==> config.mk <==
export PLATFORM = ihp-sg13g2
export DESIGN_NAME = btn_debounce
export DESIGN_NICKNAME = d
export VERILOG_FILES = /design/src/rtl/btn_pkg.sv /design/src/rtl/btn_debounce_ch.sv /design/src/rtl/btn_debounce.sv
export SDC_FILE = /design/constraint.sdc
export NUM_CORES = 1
export LEC_CHECK = 0
export ABC_AREA = 0
export BUFFER_PORTS_ARGS = -buffer_cell sg13g2_buf_2
export CAP_MARGIN = 20
export CORE_AREA = 17 17 214 217
export CTS_CLUSTER_DIAMETER = 200
export DETAILED_ROUTE_END_ITERATION = 16
export DIE_AREA = 0 0 231 234
export MAX_ROUTING_LAYER = Metal4
export PLACE_DENSITY = 0.65
export RECOVER_POWER = 50
export SYNTH_ARGS = -nofsm -noshare
export SYNTH_HDL_FRONTEND = slang
export SYNTH_HIERARCHICAL = 1
export SYNTH_SLANG_ARGS = --single-unit
==> constraint.sdc <==
create_clock -name clk_25mhz -period 1.4 [get_ports clk_25mhz]
set_clock_uncertainty 0.1 [all_clocks]
set_input_delay 0.14 -clock clk_25mhz [delete_from_list [all_inputs] [get_ports clk_25mhz]]
set_output_delay 0.14 -clock clk_25mhz [all_outputs]
set_load 0.05 [all_outputs]
==> src/rtl/btn_pkg.sv <==
// Shared constants and types for the ULX3S push-button debouncer.
package btn_pkg;

    localparam int BTN_DEBOUNCE_CYCLES_DEF = 250000;   // 10 ms at 25 MHz
    localparam int BTN_REPEAT_DELAY_DEF    = 12500000; // 500 ms
    localparam int BTN_REPEAT_PERIOD_DEF   = 2500000;  // 100 ms

    // btn[0] (PWR) reads 0 when pressed; the rest are active-high.
    localparam logic [6:0] BTN_ACTIVE_LOW_MASK_ULX3S = 7'b0000001;

    typedef enum logic [1:0] {
        IDLE,
        DELAY,
        REPEAT
    } btn_rpt_state_t;

endpackage

==> src/rtl/btn_debounce_ch.sv <==
// One button channel: 2-flop synchronizer, stable-count debouncer and press/release pulses.
// Optional auto-repeat of the press pulse when BTN_DEBOUNCE_REPEAT_EN is defined.
module btn_debounce_ch
    import btn_pkg::*;
#(
    parameter int DEBOUNCE_CYCLES = BTN_DEBOUNCE_CYCLES_DEF
`ifdef BTN_DEBOUNCE_REPEAT_EN
   ,parameter int REPEAT_DELAY    = BTN_REPEAT_DELAY_DEF
   ,parameter int REPEAT_PERIOD   = BTN_REPEAT_PERIOD_DEF
`endif
) (
    input  logic clk_25mhz,
    input  logic rst,
    input  logic raw,
    output logic level,
    output logic press,
    output logic rel
);

    localparam int CW = $clog2(DEBOUNCE_CYCLES);

    logic          s1, s2;
    logic [CW-1:0] cnt;
    logic          accept;
    logic          rpt_fire;

    always_comb accept = (s2 != level) && (cnt == CW'(DEBOUNCE_CYCLES - 1));

`ifdef BTN_DEBOUNCE_REPEAT_EN
    localparam int RMAX = (REPEAT_DELAY > REPEAT_PERIOD) ? REPEAT_DELAY : REPEAT_PERIOD;
    localparam int RW   = (RMAX < 2) ? 1 : $clog2(RMAX);

    btn_rpt_state_t rpt_state, rpt_state_d;
    logic [RW-1:0]  rpt_cnt, rpt_cnt_d;

    always_ff @(posedge clk_25mhz) begin
        if (rst) begin
            rpt_state <= IDLE;
            rpt_cnt   <= '0;
        end else begin
            rpt_state <= rpt_state_d;
            rpt_cnt   <= rpt_cnt_d;
        end
    end

    always_comb begin
        rpt_state_d = rpt_state;
        rpt_cnt_d   = rpt_cnt + 1'b1;
        rpt_fire    = 1'b0;
        case (rpt_state)
            IDLE: begin
                rpt_cnt_d = '0;
                if (accept && s2) rpt_state_d = DELAY;
            end
            DELAY: begin
                if (rpt_cnt == RW'(REPEAT_DELAY - 1)) begin
                    rpt_fire    = 1'b1;
                    rpt_state_d = REPEAT;
                    rpt_cnt_d   = '0;
                end
            end
            REPEAT: begin
                if (rpt_cnt == RW'(REPEAT_PERIOD - 1)) begin
                    rpt_fire  = 1'b1;
                    rpt_cnt_d = '0;
                end
            end
            default: begin
                rpt_state_d = IDLE;
                rpt_cnt_d   = '0;
            end
        endcase
        // An accepted release overrides any repeat pulse due in the same cycle.
        if (accept && !s2) begin
            rpt_state_d = IDLE;
            rpt_cnt_d   = '0;
            rpt_fire    = 1'b0;
        end
    end
`else
    always_comb rpt_fire = 1'b0;
`endif

    always_ff @(posedge clk_25mhz) begin
        if (rst) begin
            s1    <= 1'b0;
            s2    <= 1'b0;
            cnt   <= '0;
            level <= 1'b0;
            press <= 1'b0;
            rel   <= 1'b0;
        end else begin
            s1 <= raw;
            s2 <= s1;
            if (s2 == level) begin
                cnt <= '0;
            end else if (accept) begin
                cnt   <= '0;
                level <= s2;
            end else begin
                cnt <= cnt + 1'b1;
            end
            press <= (accept && s2) || rpt_fire;
            rel   <= accept && !s2;
        end
    end

endmodule

==> src/rtl/btn_debounce.sv <==
// ULX3S button front end: polarity normalisation plus N_BTN independent debounce channels.
// Define BTN_DEBOUNCE_REPEAT_EN to add auto-repeat press pulses while a button is held.
module btn_debounce
    import btn_pkg::*;
#(
    parameter int               N_BTN           = 7,
    parameter int               DEBOUNCE_CYCLES = BTN_DEBOUNCE_CYCLES_DEF,
    parameter logic [N_BTN-1:0] ACTIVE_LOW_MASK = N_BTN'(BTN_ACTIVE_LOW_MASK_ULX3S),
    parameter int               REPEAT_DELAY    = BTN_REPEAT_DELAY_DEF,
    parameter int               REPEAT_PERIOD   = BTN_REPEAT_PERIOD_DEF
) (
    input  logic             clk_25mhz,
    input  logic             rst,
    input  logic [N_BTN-1:0] btn_raw,
    output logic [N_BTN-1:0] btn_level,
    output logic [N_BTN-1:0] btn_press,
    output logic [N_BTN-1:0] btn_release
);

    if (DEBOUNCE_CYCLES < 2 || REPEAT_DELAY < 1 || REPEAT_PERIOD < 1) begin : g_param_check
        $error("btn_debounce: illegal DEBOUNCE_CYCLES/REPEAT_DELAY/REPEAT_PERIOD");
    end

    logic [N_BTN-1:0] raw_norm;

    always_comb raw_norm = btn_raw ^ ACTIVE_LOW_MASK;

    for (genvar i = 0; i < N_BTN; i++) begin : g_ch
        btn_debounce_ch #(
            .DEBOUNCE_CYCLES(DEBOUNCE_CYCLES)
`ifdef BTN_DEBOUNCE_REPEAT_EN
           ,.REPEAT_DELAY   (REPEAT_DELAY)
           ,.REPEAT_PERIOD  (REPEAT_PERIOD)
`endif
        ) u_ch (
            .clk_25mhz(clk_25mhz),
            .rst      (rst),
            .raw      (raw_norm[i]),
            .level    (btn_level[i]),
            .press    (btn_press[i]),
            .rel      (btn_release[i])
        );
    end

endmodule

==> ihp-sg13g2_excerpts/config.mk <==
# From ihp-sg13g2/config.mk (excerpt)
# A value set with ?= is a default, which the design's own settings replace.
export DONT_USE_CELLS += \
sg13g2_lgcp_1 \
sg13g2_sighold \
sg13g2_slgcp_1 \
sg13g2_dfrbp_2
export IO_PLACER_V ?= Metal2
export IO_PLACER_H ?= Metal3
export CORE_MARGIN ?= 17.5
export PLACE_DENSITY ?= 0.65
export MIN_ROUTING_LAYER    ?= Metal2
export MAX_ROUTING_LAYER    ?= Metal5
==> ihp-sg13g2_excerpts/tech.lef <==
# From ihp-sg13g2/lef/sg13g2_tech.lef (excerpt)
LAYER Metal2
  TYPE ROUTING ;
  DIRECTION VERTICAL ;
  PITCH 0.48 ;
  WIDTH 0.20 ;
END Metal2
LAYER Metal3
  TYPE ROUTING ;
  DIRECTION HORIZONTAL ;
  PITCH 0.42 ;
  WIDTH 0.20 ;
END Metal3
LAYER Metal4
  TYPE ROUTING ;
  DIRECTION VERTICAL ;
  PITCH 0.48 ;
  WIDTH 0.20 ;
END Metal4
LAYER Metal5
  TYPE ROUTING ;
  DIRECTION HORIZONTAL ;
  PITCH 0.42 ;
  WIDTH 0.20 ;
END Metal5
# From ihp-sg13g2/lef/sg13g2_stdcell.lef (excerpt)
SITE CoreSite
  CLASS CORE ;
  SIZE 0.48 BY 3.78 ;
END CoreSite
==> ihp-sg13g2_excerpts/setRC.tcl <==
# From ihp-sg13g2/setRC.tcl (excerpt)
# kohm/um and pF/um, for estimates until the routed wires are extracted.
set_layer_rc -layer Metal2 -resistance 2.53519E-03 -capacitance 1.69121E-04
set_layer_rc -layer Metal3 -resistance 1.54329E-03 -capacitance 1.82832E-04
set_layer_rc -layer Metal4 -resistance 6.31424E-04 -capacitance 1.66454E-04
set_layer_rc -layer Metal5 -resistance 6.84051E-04 -capacitance 8.57431E-05
set_wire_rc -signal -resistance 2.07259E-03 -capacitance 1.73072E-04
set_wire_rc -clock -resistance 2.48603E-03 -capacitance 1.44812E-04
==> ihp-sg13g2_excerpts/cells.lib <==
/* Parts of the Liberty data used for synthesis and timing (excerpt, values as in the source). It
   holds, for a selection of cell families, the type with the most instances after synthesis of run
   1. Some cells of the worst setup path after synthesis of run 1 are included. Some of that path's
   arcs have their delay table, with only the index points near the path's slews and loads. Of an
   arc's conditions, only those that set its delay on the path are kept. Further tables are
   examples, with their first few index points only. Everything else is left out. */
/* ihp-sg13g2/lib/sg13g2_stdcell_typ_1p20V_25C.lib */
library (sg13g2_stdcell_typ_1p20V_25C) {
  delay_model : table_lookup;
  capacitive_load_unit (1,pf);
  leakage_power_unit : "1pW";
  time_unit : "1ns";
  voltage_unit : "1V";
  nom_temperature : 25;
  nom_voltage : 1.2;
  operating_conditions (sg13g2_stdcell_typ_1p20V_25C) {
    process : 1;
    temperature : 25;
    voltage : 1.2;
  }
  power_lut_template (POWER_7x7ds1) {
    variable_1 : input_transition_time;
    variable_2 : total_output_net_capacitance;
  }
  lu_table_template (TIMING_DELAY_7x7ds1) {
    variable_1 : input_net_transition;
    variable_2 : total_output_net_capacitance;
  }
  power_lut_template (passive_POWER_7x1ds1) {
    variable_1 : input_transition_time;
  }
  cell (sg13g2_a221oi_1) {
    area : 14.5152;
    pin (Y) {
      direction : "output";
      function : "!((A1*A2)+(B1*B2)+C1)";
      max_capacitance : 0.3;
      timing () {
        related_pin : "B2";
        timing_sense : negative_unate;
        timing_type : combinational;
        when : "(A1 * !A2 * B1 * !C1)";
        cell_rise (TIMING_DELAY_7x7ds1) {
          index_1 ("0.0186, 0.0966, 0.174");
          index_2 ("0.001, 0.0234");
          values ( \
            "0.107336, 0.3069", \
            "0.136267, 0.33759", \
            "0.157489, 0.364341" \
          );
        }
      }
    }
    pin (A1) {
      direction : "input";
      capacitance : 0.00296655;
      rise_capacitance : 0.00294125;
      fall_capacitance : 0.00299185;
    }
    pin (A2) {
      direction : "input";
      capacitance : 0.00300247;
      rise_capacitance : 0.00305076;
      fall_capacitance : 0.00295419;
    }
    pin (B1) {
      direction : "input";
      capacitance : 0.00292453;
      rise_capacitance : 0.00291621;
      fall_capacitance : 0.00293285;
    }
    pin (B2) {
      direction : "input";
      capacitance : 0.00302059;
      rise_capacitance : 0.00308525;
      fall_capacitance : 0.00295594;
    }
    pin (C1) {
      direction : "input";
      capacitance : 0.0028559;
      rise_capacitance : 0.00293337;
      fall_capacitance : 0.00277843;
    }
  }
  cell (sg13g2_dfrbpq_1) {
    area : 48.9888;
    cell_leakage_power : 510.516;
    pin (Q) {
      direction : "output";
      function : "IQ";
      max_capacitance : 0.3;
      timing () {
        related_pin : "CLK";
        timing_sense : non_unate;
        timing_type : rising_edge;
        cell_rise (TIMING_DELAY_7x7ds1) {
          index_1 ("0.0186, 0.0966, 0.174");
          index_2 ("0.001, 0.0234, 0.039");
          values ( \
            "0.156312, 0.221556, 0.264872", \
            "0.193883, 0.259702, 0.303134", \
            "0.219552, 0.28525, 0.328671" \
          );
        }
      }
    }
    pin (CLK) {
      direction : "input";
      capacitance : 0.00276968;
      rise_capacitance : 0.00296935;
      fall_capacitance : 0.00253673;
      internal_power () {
        rise_power (passive_POWER_7x1ds1) {
          index_1 ("0.0186, 0.0966");
          values ( \
            "0.0110468, 0.0106605" \
          );
        }
      }
    }
    pin (D) {
      direction : "input";
      capacitance : 0.00141962;
      rise_capacitance : 0.00140953;
      fall_capacitance : 0.00142972;
    }
    pin (RESET_B) {
      direction : "input";
      capacitance : 0.00508666;
      rise_capacitance : 0.00509659;
      fall_capacitance : 0.00507838;
    }
    ff (IQ,IQN) {
      clear : "RESET_B'";
      clocked_on : "CLK";
      next_state : "D";
    }
  }
  cell (sg13g2_nand4_1) {
    area : 10.8864;
    pin (Y) {
      direction : "output";
      function : "!(A*B*C*D)";
      max_capacitance : 0.3;
      timing () {
        related_pin : "B";
        timing_sense : negative_unate;
        timing_type : combinational;
        cell_fall (TIMING_DELAY_7x7ds1) {
          index_1 ("0.0966, 0.174, 0.3294");
          index_2 ("0.001, 0.0234");
          values ( \
            "0.0971045, 0.281225", \
            "0.115536, 0.311595", \
            "0.142168, 0.366828" \
          );
        }
      }
    }
    pin (A) {
      direction : "input";
      capacitance : 0.00287103;
      rise_capacitance : 0.00290247;
      fall_capacitance : 0.00283958;
    }
    pin (B) {
      direction : "input";
      capacitance : 0.00301034;
      rise_capacitance : 0.00310698;
      fall_capacitance : 0.00291369;
    }
    pin (C) {
      direction : "input";
      capacitance : 0.00302907;
      rise_capacitance : 0.00313842;
      fall_capacitance : 0.00291972;
    }
    pin (D) {
      direction : "input";
      capacitance : 0.00299934;
      rise_capacitance : 0.00312127;
      fall_capacitance : 0.00287742;
    }
  }
  cell (sg13g2_nor3_1) {
    area : 9.072;
    cell_leakage_power : 95.0841;
    pin (Y) {
      direction : "output";
      function : "!(A+B+C)";
      max_capacitance : 0.3;
      internal_power () {
        related_pin : "C";
        rise_power (POWER_7x7ds1) {
          index_1 ("0.0186, 0.0966");
          index_2 ("0.001, 0.0234");
          values ( \
            "0.00333837, 0.00370559", \
            "0.00318666, 0.00346449" \
          );
        }
      }
    }
    pin (A) {
      direction : "input";
      capacitance : 0.00301098;
      rise_capacitance : 0.00297013;
      fall_capacitance : 0.00305182;
    }
    pin (B) {
      direction : "input";
      capacitance : 0.00302226;
      rise_capacitance : 0.00301265;
      fall_capacitance : 0.00303188;
    }
    pin (C) {
      direction : "input";
      capacitance : 0.00289876;
      rise_capacitance : 0.00297618;
      fall_capacitance : 0.00282134;
    }
  }
  cell (sg13g2_or3_1) {
    area : 12.7008;
    pin (X) {
      direction : "output";
      function : "(A+B+C)";
      max_capacitance : 0.3;
      timing () {
        related_pin : "C";
        timing_sense : positive_unate;
        timing_type : combinational;
        cell_fall (TIMING_DELAY_7x7ds1) {
          index_1 ("0.0186, 0.0966, 0.174");
          index_2 ("0.001, 0.0234");
          values ( \
            "0.11264, 0.18736", \
            "0.141305, 0.216676", \
            "0.164365, 0.241043" \
          );
        }
      }
    }
    pin (A) {
      direction : "input";
      capacitance : 0.00259423;
      rise_capacitance : 0.00260481;
      fall_capacitance : 0.00258366;
    }
    pin (B) {
      direction : "input";
      capacitance : 0.00252763;
      rise_capacitance : 0.00256438;
      fall_capacitance : 0.00249088;
    }
    pin (C) {
      direction : "input";
      capacitance : 0.00240308;
      rise_capacitance : 0.00249939;
      fall_capacitance : 0.00230678;
    }
  }
  cell (sg13g2_or4_1) {
    area : 14.5152;
    pin (X) {
      direction : "output";
      function : "(A+B+C+D)";
      max_capacitance : 0.3;
      timing () {
        related_pin : "B";
        timing_sense : positive_unate;
        timing_type : combinational;
        cell_fall (TIMING_DELAY_7x7ds1) {
          index_1 ("0.0966, 0.174, 0.3294, 0.6408");
          index_2 ("0.001, 0.0234");
          values ( \
            "0.207851, 0.294941", \
            "0.227657, 0.315357", \
            "0.258387, 0.349032", \
            "0.302247, 0.398725" \
          );
        }
      }
    }
    pin (A) {
      direction : "input";
      capacitance : 0.00258785;
      rise_capacitance : 0.00260102;
      fall_capacitance : 0.00257468;
    }
    pin (B) {
      direction : "input";
      capacitance : 0.00249715;
      rise_capacitance : 0.00253225;
      fall_capacitance : 0.00246206;
    }
    pin (C) {
      direction : "input";
      capacitance : 0.00246439;
      rise_capacitance : 0.00251537;
      fall_capacitance : 0.00241342;
    }
    pin (D) {
      direction : "input";
      capacitance : 0.00238229;
      rise_capacitance : 0.00248657;
      fall_capacitance : 0.00227801;
    }
  }
  cell (sg13g2_xnor2_1) {
    area : 14.5152;
    cell_leakage_power : 194.767;
    pin (Y) {
      direction : "output";
      function : "!(A^B)";
      max_capacitance : 0.3;
    }
    pin (A) {
      direction : "input";
      capacitance : 0.00562179;
      rise_capacitance : 0.00565498;
      fall_capacitance : 0.0055886;
    }
    pin (B) {
      direction : "input";
      capacitance : 0.00508831;
      rise_capacitance : 0.00510961;
      fall_capacitance : 0.00506701;
    }
  }
}
; ---- Cells and area after synthesis of run 1, for the excerpt's cell types
[synth_cells_by_type]
columns = cell, count, area_um2
row1 = dfrbpq_1, 161, 7887.2
row2 = nor3_1, 93, 843.7
row3 = xnor2_1, 56, 812.9
row4 = nand4_1, 49, 533.4
row5 = a221oi_1, 21, 304.8
row6 = or3_1, 14, 177.8
row7 = or4_1, 8, 116.1
row8 = other types (20), 383, 3797.5
row9 = total, 785, 14473.5

; ---- Worst setup path after synthesis of run 1, arc by arc
; No wires, ideal clock.
[synth_launch]
path_type = register -> register
launch_clock_arrival_ns = 0.0000
[synth_path_arcs]
columns = cell, arc, edge_in_out, input_transition_ns, fanout, load_cap_pF, arc_delay_ns
row1 = dfrbpq_1, CLK -> Q, rise -> rise, 0.0000, 7, 0.0229, 0.2109
row2 = nand4_1, B -> Y, rise -> fall, 0.1011, 6, 0.0168, 0.2285
row3 = or4_1, B -> X, fall -> fall, 0.2188, 5, 0.0141, 0.2882
row4 = or3_1, C -> X, fall -> fall, 0.0787, 1, 0.0030, 0.1413
row5 = a221oi_1, B2 -> Y, fall -> rise, 0.0354, 1, 0.0014, 0.1172
[synth_capture]
arrival_ns = 0.9862
required_ns = 1.1620
slack_ns = 0.1758

==> results of run 1 <==
==> registers in the layout (all words and copies together) (netlist names) <==
| name | count |
|---|---|
| g_ch.u_ch/cnt | 126 |
| g_ch.u_ch/level | 7 |
| g_ch.u_ch/s2 | 7 |
| g_ch.u_ch/s1 | 7 |
| g_ch.u_ch/press | 7 |
| g_ch.u_ch/rel | 7 |
==> cell families (layout without fill, tap and decap cells) <==
| family | after synthesis | count (layout) |
|---|---|---|
| AND/OR/NAND/NOR | 407 | 407 |
| flip-flops | 161 | 161 |
| XOR/XNOR | 105 | 105 |
| buffers and inverters | 56 | 203 |
| AO/OA/AOI/OAI | 42 | 42 |
| other | 7 | 161 |
| multiplexers | 7 | 7 |
==> routing by layer <==
layer / global-route usage [%] / vias up
Metal1: - / 3363
Metal2: 14.06 / 2629
Metal5: - / -
Metal3: 8.614 / 64
Metal4: 0 / 0
==> cell usage in the layout (no fill, tap or decap), types with 16 or more instances in the layout <==
master and instances:
a221oi_1 21, and3_1 19, buf_1 102, buf_16 16, buf_8 33, dfrbpq_1 161
inv_1 28, nand2_1 36, nand3_1 21, nand4_1 49, nor2_1 63, nor2b_1 41
nor3_1 93, nor4_1 17, o21ai_1 21, tiehi 161, xnor2_1 56, xor2_1 49
==> cell type report <==
type	instances	area [µm²]	area share, %
sequential	161	7887	44.09
multi-input combinational	561	6133	34.28
clock buffer	49	1504	8.409
tie	161	1168	6.532
timing repair buffer	125	1036	5.792
inverter	28	154.2	0.8622
clock inverter	1	5.443	0.03043
==> stage by stage <==
step	instances	worst slack (ns)	setup TNS [ns]	hold slack, ns	total power, mW
2_1_floorplan	939	0.1758	0	0.09278	6.398
4_1_cts	1076	0.04385	0	0.1545	11.37
3_5_place_dp	1014	0.04175	0	0.1489	6.439
3_3_place_gp	1014	0.04848	0	0.1486	6.437
5_1_grt	1086	-0.01239	-0.01900	0.1666	11.61
6_report	1086	0.09495	0	0.1546	11.28
==> critical path, delay by kind of cell, from the launching register on <==
kind	cells	cell delay, ns
AOI/OAI and AO/OA	1	0.14
and+or+nand+nor	3	0.71
DFF	1	0.22
==> where the power goes <==
| part | switching (mW) | internal, mW |
|---|---|---|
| Combinational | 0.0929 | 0.0513 |
| Clock | 1.48 | 3.39 |
| Sequential | 0.00943 | 6.26 |
==> what timing repair did <==
| action | 4_1_cts | 5_1_grt |
|---|---|---|
| setup buffers | 0 | 10 |
| hold buffers | 12 | 0 |
| endpoints found under the setup margin | 0 | 48 |
| endpoints found under the hold margin | 17 | 0 |
| resized for setup | 0 | 1 |
==> worst paths after layout <==
check                         endpoint                start
setup / recovery  g_ch[0].u_ch/cnt[16]  g_ch[0].u_ch/cnt[1]
setup reg to reg  g_ch[0].u_ch/cnt[16]  g_ch[0].u_ch/cnt[1]
hold / removal         g_ch[5].u_ch/s2      g_ch[5].u_ch/s1
hold reg to reg        g_ch[5].u_ch/s2      g_ch[5].u_ch/s1
==> impl_metrics.yaml, run 1 <==
yosys:
  synth_top_cell_by_area: "dfrbpq_1"
  synth_simple_gate_area_share_pct: 27.69
  post-synth-top-count-cell: "dfrbpq_1"
  synth_xor_area_share_pct: 10.53
  ys_warn_count: 10
  ys_seq_area_share_pct: 54.49
  ys.flop_type: "dfrbpq_1"
  ys_ff_latch: 161
  synth_cells: 785
  synthMuxAreaShare_pct: 0.8775
  avgSynthCellArea_um2: 18.44
  ys_types: 27
  yosysTopAreaCellShare_pct: 54.49
  ys_top_cells_by_count: "dfrbpq_1 (161), nor3_1 (93), nor2_1 (63), xnor2_1 (56)"
  synth_comb_area_leader: "simple AND/OR/NAND/NOR gates"
  syn-cell-area_mm2: 0.01447
  synth.area.top_cells: "dfrbpq_1 (54%), nor3_1 (5.8%), xnor2_1 (5.6%)"
  synth_compound_area_share_pct: 3.422
placement:
  dpl_cell_area_mm2: 0.01618
  gp_congestion: 0.5825
  post-dp-hpwl_um: 15690
  portBuffers: 29
global_routing:
  grt_pass1_wl_um: 36660
  grt.total_usage_pct: 7.655
  grt.overflow.total: 0
  grt_max_degree: 17
  grt_pass1_vias: 6430
  antenna_found_initial: 0
timing:
  tightestPinTransition_ns: 0.2862
  maxSlewViolCount: 0
  drv_fanout: 1
  slew_headroom_pct: 88.59
  setup_viol_count_final: 0
  hold_viol: 0
  finalCritPeriodShare_pct: 93.22
  fin_crit_ns: 1.305
  rsz0062_at_grt: "yes"
  clock.fmax_ghz: 0.7663
floorplanning:
  dieArea_mm2: 0.05405
  taps: 0
  std_cell_rows: 52
  start_util_pct: 37.51
  die_x_um: 231
  coreArea_mm2: 0.03859
  die_h_um: 234
  num_io_pins: 30
cells_and_area:
  fin_nets: 1096
  final_util_pct: 46.36
  diodes: 0
  area_delta_synth_final_pct: 23.59
  fillCellCount: 2293
  fin_area_mm2: 0.01789
  final_layout_size_suffix_gt1_share_pct: 6.630
drt:
  topRoutingLayerUsed: "Metal4"
  wl_metal2_um: 12020
  viasPerCell: 5.576
  drc: 0
  metal3_length_um: 9124
  avgRoutedWirePerCell_um: 19.78
  ant_nets: 0
  drtIter0Drc: 284
  vias: 6056
  wl_metal4_um: 333
  wl_um: 21480
  dr.pass1.iters: 4
worst_setup_path:
  startpoint_type: "register"
  critPathMaxStageDelay_ns: 0.32
  path_cells: "nand4_1, or4_1, or3_1, a221oi_1"
  cp_slowest_cell: "or4_1"
  path_class: "register to register"
  worstPathArrival_ns: 1.43
  end_kind: "register"
  cp.required_ns: 1.53
  r2r_cells: 4
  ff2ff_setup_slack_ns: 0.09
  worst-path-max-fanout: 5
job:
  cap_violations: 0
clock_tree:
  clk_latency_ns: 0.37
  cts-buffers-inserted: 49
  cts_root_buffer: "buf_8"
  cts_sinks: 161
  htree_levels: 5
  ctsLongestPathBuffers: 3
  cts_tree: "built"
  clk_pin_slew_worst_paths_ns: 0.03
power_and_ir_drop:
  p_leak_nw: 1366
  peakVddDrop_v: 0.01114
  p_per_area_mw_per_mm2: 630.4
hold_path:
  min_path_cells: 1
  hold_path_class: "register to register"
run_status:
  outcome: "complete, but fails checks"
  violations: "max-fanout violations"
Power figures use the tool's default switching activity.
==> inputs of run 2 (changes only) <==
--- a/config.mk
+++ b/config.mk
@@ -8,12 +8,12 @@
 export ABC_AREA = 0
 export BUFFER_PORTS_ARGS = -buffer_cell sg13g2_buf_2
 export CAP_MARGIN = 20
-export CORE_AREA = 17 17 214 217
+export CORE_AREA = 17 17 198 201
 export CTS_CLUSTER_DIAMETER = 200
 export DETAILED_ROUTE_END_ITERATION = 16
-export DIE_AREA = 0 0 231 234
+export DIE_AREA = 0 0 215 218
 export MAX_ROUTING_LAYER = Metal4
-export PLACE_DENSITY = 0.65
+export PLACE_DENSITY = 0.73
 export RECOVER_POWER = 50
 export SYNTH_ARGS = -nofsm -noshare
 export SYNTH_HDL_FRONTEND = slang
==> run 2 against run 1 <==
Effect of this change:
- setup slack worse by 0.033 ns
- non-clock buffer count down 11
- flip-flop and latch count unchanged
- count of clock-buffer cells in the layout unchanged
- the flow still finishes with violations (max-fanout violations)
==> impl_metrics.yaml, run 2 (synthesis results as in run 1) <==
worst_setup_path:
  cp_slowest_cell: "nor4_2"
  ff2ff_setup_slack_ns: 0.06
  crit_cells: 5
  path_cells: "nor2b_1, nand4_1, nor4_2, buf_1, mux2_1"
  critPathMaxStageDelay_ns: 0.28
  crit_family: "simple AND/OR/NAND/NOR gates"
  cp.required_ns: 1.55
  path_class: "register to register"
  r2r-start: "g_ch[0].u_ch/cnt[7]"
  worst-path-max-fanout: 6
  r2r_cells: 5
  worstPathArrival_ns: 1.49
  reg2reg_to: "g_ch[0].u_ch/level"
  end_kind: "register"
  startpoint_type: "register"
  cp.buffers_inverters: 1
global_routing:
  grt_max_degree: 17
  antenna_found_initial: 0
  grt_pass1_wl_um: 34980
  grt.overflow.total: 0
  grt.total_usage_pct: 8.333
  grt_pass1_vias: 6220
drt:
  drtIter0Drc: 279
  drc: 0
  vias: 6025
  viasPerCell: 5.605
  dr.pass1.iters: 4
  ant_nets: 0
  wl_um: 20620
  avgRoutedWirePerCell_um: 19.18
clock_tree:
  cts-buffers-inserted: 49
  cts_sinks: 161
  cts_tree: "built"
  htree_levels: 5
  ctsLongestPathBuffers: 3
  cts_root_buffer: "buf_8"
  clk_latency_ns: 0.37
  clk_pin_slew_worst_paths_ns: 0.03
floorplanning:
  start_util_pct: 44.20
  std_cell_rows: 48
  coreArea_mm2: 0.03275
  num_io_pins: 30
  die_x_um: 215
  taps: 0
  dieArea_mm2: 0.04687
  die_h_um: 218
placement:
  dpl_cell_area_mm2: 0.01615
  post-dp-hpwl_um: 15020
  portBuffers: 29
  gp_congestion: 0.5736
hold_path:
  worstHoldStart: "g_ch[6].u_ch/s1"
  holdPathEnd: "g_ch[6].u_ch/s2"
  min_path_cells: 1
  hold_path_class: "register to register"
run_status:
  violations: "max-fanout violations"
  outcome: "complete, but fails checks"
timing:
  clock.fmax_ghz: 0.7474
  setup_viol_count_final: 0
  hold_viol: 0
  tightestPinTransition_ns: 0.2811
  drv_fanout: 1
  fin_crit_ns: 1.338
  setup_tns_ns: 0
  maxSlewViolCount: 0
  hold_ws_ns: 0.1546
  slew_headroom_pct: 88.79
  finalCritPeriodShare_pct: 95.57
cells_and_area:
  largest_reg_flops: 126
  final_cell_mix: "dfrbpq_1 (161), tiehi (161), nor3_1 (93)"
  final_layout_size_suffix_gt1_share_pct: 7.070
  multi_input_area_mm2: 0.006144
  area_delta_synth_final_pct: 23.07
  seqCellArea_mm2: 0.007887
  regMostFlops: "g_ch.u_ch/cnt"
  diodes: 0
  fin_nets: 1085
  fillCellCount: 1765
  fin_area_mm2: 0.01781
power_and_ir_drop:
  p_leak_nw: 1019
  p_per_area_mw_per_mm2: 631.8
  peakVddDrop_v: 0.008169
  finalPower_mw: 11.25
job:
  cap_violations: 0
[run 2: how the worst max path moves through the flow]
stage / startpoint / to / slack [ns]
floorplan: g_ch[1].u_ch/cnt[4] / g_ch[1].u_ch/cnt[17] / 0.18
detailed placement: g_ch[0].u_ch/cnt[7] / g_ch[0].u_ch/cnt[6] / 0.004
global placement: g_ch[1].u_ch/cnt[7] / g_ch[1].u_ch/cnt[9] / 0.09
global route: g_ch[0].u_ch/cnt[7] / g_ch[0].u_ch/level / -0.01
finish: g_ch[0].u_ch/cnt[7] / g_ch[0].u_ch/level / 0.06
CTS: g_ch[0].u_ch/cnt[7] / g_ch[0].u_ch/cnt[6] / 0.007
[run 2: cell type report]
cell class | instances | share of cell area [%]
Sequential cell | 161 | 44.28
Multi-Input combinational cell | 561 | 34.49
Clock buffer | 49 | 8.445
Tie cell | 161 | 6.560
Timing Repair Buffer | 114 | 5.327
Inverter | 28 | 0.8658
Clock inverter | 1 | 0.03056
[run 2: metrics by stage]
stage	std cells	worst slack, ns	util (%)
floorplan	939	0.1758	-
global route	1075	-0.009654	54.39
detailed placement	1007	0.004043	49.31
finish	1075	0.06207	54.39
CTS	1066	0.006715	54.37
global placement	1007	0.08624	49.31
[run 2: timing repair]
item	in CTS	in global routing
hold buffers	9	0
setup endpoints to repair	1	46
resized for setup	0	2
pin swaps	1	6
hold endpoints to repair	10	0
setup buffers	0	9
[run 2: power by group]
part	switching, mW	total, mW	internal [mW]
registers	0.0111	6.27	6.26
logic	0.0910	0.137	0.0460
clock network	1.46	4.85	3.38
[run 2: routing by layer]
layer / global-route usage [%] / vias up / wire length, µm
Metal1: - / 3340 / -
Metal2: 14.97 / 2617 / 11580
Metal4: 0.09206 / 0 / 302
Metal5: - / - / 0
Metal3: 9.628 / 68 / 8733
==> inputs of run 3 (changes only) <==
--- a/config.mk
+++ b/config.mk
@@ -8,14 +8,13 @@
 export ABC_AREA = 0
 export BUFFER_PORTS_ARGS = -buffer_cell sg13g2_buf_2
 export CAP_MARGIN = 20
-export CORE_AREA = 17 17 198 201
+export CORE_AREA = 17 17 200 203
 export CTS_CLUSTER_DIAMETER = 200
 export DETAILED_ROUTE_END_ITERATION = 16
-export DIE_AREA = 0 0 215 218
+export DIE_AREA = 0 0 217 220
 export MAX_ROUTING_LAYER = Metal4
-export PLACE_DENSITY = 0.73
+export PLACE_DENSITY = 0.74
 export RECOVER_POWER = 50
 export SYNTH_ARGS = -nofsm -noshare
 export SYNTH_HDL_FRONTEND = slang
-export SYNTH_HIERARCHICAL = 1
 export SYNTH_SLANG_ARGS = --single-unit
==> run 3 against run 2 <==
Effect of this change:
- the flow still finishes with violations (max-fanout violations)
- setup slack improved by 0.00078 ns
- flip-flop and latch count unchanged
- largest cell class unchanged
- count of clock-buffer cells in the layout unchanged
- highest routed layer unchanged
- clock power about the same
- synthesized cell count increased by 8.2%
- cell area increased by 0.31%
- core utilization decreased by 0.41 points
- first-iteration DRC count increased by 43%
- hold slack got worse by 0.00096 ns
- synthesized area increased by 2.7%
- critical path type unchanged
- critical path depth increased by 1
- die area increased by 1.9%
==> impl_metrics.yaml, run 3 <==
power_and_ir_drop:
  p_per_area_mw_per_mm2: 631.4
  peakVddDrop_v: 0.006543
  p_leak_nw: 1027
  finalPower_mw: 11.28
drt:
  avgRoutedWirePerCell_um: 19.60
  wl_um: 21440
  drtIter0Drc: 398
  ant_nets: 0
  viasPerCell: 5.554
  drc: 0
  vias: 6076
  dr.pass1.iters: 4
timing:
  slew_headroom_pct: 89.34
  tightestPinTransition_ns: 0.2673
  clock.fmax_ghz: 0.7479
  finalCritPeriodShare_pct: 95.51
  hold_viol: 0
  fin_crit_ns: 1.337
  hold_ws_ns: 0.1536
  setup_viol_count_final: 0
  drv_fanout: 1
  maxSlewViolCount: 0
  setup_ws_ns: 0.06286
floorplanning:
  num_io_pins: 30
  die_x_um: 217
  taps: 0
  start_util_pct: 44.91
  coreArea_mm2: 0.03309
  dieArea_mm2: 0.04774
  std_cell_rows: 48
  die_h_um: 220
cells_and_area:
  final_layout_size_suffix_gt1_share_pct: 7.221
  fillCellCount: 1841
  fin_area_mm2: 0.01787
  area_delta_synth_final_pct: 20.20
  final_cell_mix: "dfrbpq_1 (161), tiehi (161), nor3_1 (128)"
  fin_nets: 1104
  seqCellArea_mm2: 0.007887
  regMostFlops: "g_ch.u_ch.cnt"
  multi_input_area_mm2: 0.006060
  diodes: 0
  largest_reg_flops: 126
yosys:
  synth_cells: 849
  ys_warn_count: 1
  ys_seq_area_share_pct: 53.06
  ys_ff_latch: 161
  avgSynthCellArea_um2: 17.51
  syn-cell-area_mm2: 0.01486
  ys_top_cells_by_count: "dfrbpq_1 (161), nor3_1 (128), xnor2_1 (86), nor2_1 (64), buf_1 (58)"
  post-synth-top-count-cell: "dfrbpq_1"
  yosysTopAreaCellShare_pct: 53.06
  ys.flop_type: "dfrbpq_1"
  ys_types: 30
  synth_top_cell_by_area: "dfrbpq_1"
  synth.area.top_cells: "dfrbpq_1 (53%), xnor2_1 (8.4%), nor3_1 (7.8%)"
global_routing:
  grt_max_degree: 17
  grt.overflow.total: 0
  grt.total_usage_pct: 8.458
  grt_pass1_vias: 6137
  antenna_found_initial: 0
  grt_pass1_wl_um: 35390
hold_path:
  hold_path_class: "primary input to register"
  worstHoldStart: "btn_raw[0]"
  min_path_cells: 3
  holdPathEnd: "g_ch[0].u_ch.s1"
worst_setup_path:
  crit_family: "simple AND/OR/NAND/NOR gates"
  worstPathArrival_ns: 1.46
  r2r-start: "g_ch[6].u_ch.cnt[0]"
  critPathMaxStageDelay_ns: 0.23
  ff2ff_setup_slack_ns: 0.06
  cp_common_cell: "buf_1"
  cp.buffers_inverters: 2
  cp.required_ns: 1.53
  r2r_cells: 6
  worst-path-max-fanout: 8
  cp_slowest_cell: "dfrbpq_1"
  end_kind: "register"
  reg2reg_to: "g_ch[6].u_ch.cnt[12]"
  path_class: "register to register"
  path_cells: "nand4_1, buf_1, buf_1, nor4_2, xnor2_1, nor3_1"
  startpoint_type: "register"
run_status:
  violations: "max-fanout violations"
  outcome: "complete, but fails checks"
clock_tree:
  cts_tree: "built"
  clk_latency_ns: 0.37
  cts_root_buffer: "buf_8"
  htree_levels: 5
  cts-buffers-inserted: 49
  ctsLongestPathBuffers: 3
  cts_sinks: 161
  clk_pin_slew_worst_paths_ns: 0.03
placement:
  portBuffers: 29
  post-place-ws_ns: 0.03652
  gp_congestion: 0.5678
  dpl_cell_area_mm2: 0.01611
  post-dp-hpwl_um: 15350
job:
  cap_violations: 0
==> run 3: worst reg2reg max path, stage by stage, from the launching register on <==
cell and delay (ns):
dfrbpq_1 0.23, nand4_1 0.11, buf_1 0.15, buf_1 0.18
nor4_2 0.21, xnor2_1 0.10, nor3_1 0.12
==> run 3: timing repair <==
action,4_1_cts,5_1_grt
resized for setup,0,14
setup buffers,0,7
hold buffers,9,0
hold endpoints to repair,12,0
setup endpoints to repair,0,42
==> run 3: power by group <==
part | switching [mW] | total [mW] | internal, mW
logic | 0.0931 | 0.138 | 0.0451
clock network | 1.49 | 4.87 | 3.39
registers | 0.0109 | 6.27 | 6.26
==> run 3: logic make-up after synthesis <==
kind of cell           after synthesis  share of synthesized area [%]
other                                1                        0.04883
buffers and inverters              130                          6.641
multiplexers                        18                          2.197
flip-flops                         161                          53.06
AO/OA/AOI/OAI                       10                         0.6714
AND/OR/NAND/NOR                    418                          26.54
XOR/XNOR                           111                          10.84
==> run 3: worst max path at each step <==
stage,start,end,slack [ns],depth (start not counted)
global placement,g_ch[5].u_ch.cnt[0],g_ch[5].u_ch.cnt[17],0.10,5
global route,g_ch[0].u_ch.cnt[7],g_ch[0].u_ch.cnt[9],-0.02,6
detailed placement,g_ch[2].u_ch.cnt[12],g_ch[2].u_ch.cnt[5],0.04,6
floorplan,g_ch[5].u_ch.cnt[0],g_ch[5].u_ch.cnt[16],0.07,6
CTS,g_ch[6].u_ch.cnt[1],g_ch[6].u_ch.cnt[12],0.01,6
finish,g_ch[6].u_ch.cnt[0],g_ch[6].u_ch.cnt[12],0.06,6
==> run 3: metal layers <==
metal	up-vias	routed length, µm	global-route usage, %
Metal5	-	0	-
Metal4	0	603	0.1684
Metal3	121	8601	8.807
Metal2	2606	12230	16.29
Metal1	3349	-	-
==> run 3: layout make-up <==
class | count | share of cell area [%]
flip-flops and latches | 161 | 44.15
inverters | 42 | 1.280
repair buffers | 123 | 5.667
tie cells | 161 | 6.540
multi-input cells | 557 | 33.92
clock inverters | 1 | 0.03047
clock buffers | 49 | 8.419
==> run 3: per-stage QoR <==
stage,cells,utilization [%],TNS (ns)
floorplan,1009,-,0
global placement,1028,48.68,0
detailed placement,1028,48.68,0
CTS,1087,53.68,0
global route,1094,53.99,-0.07216
finish,1094,53.99,0
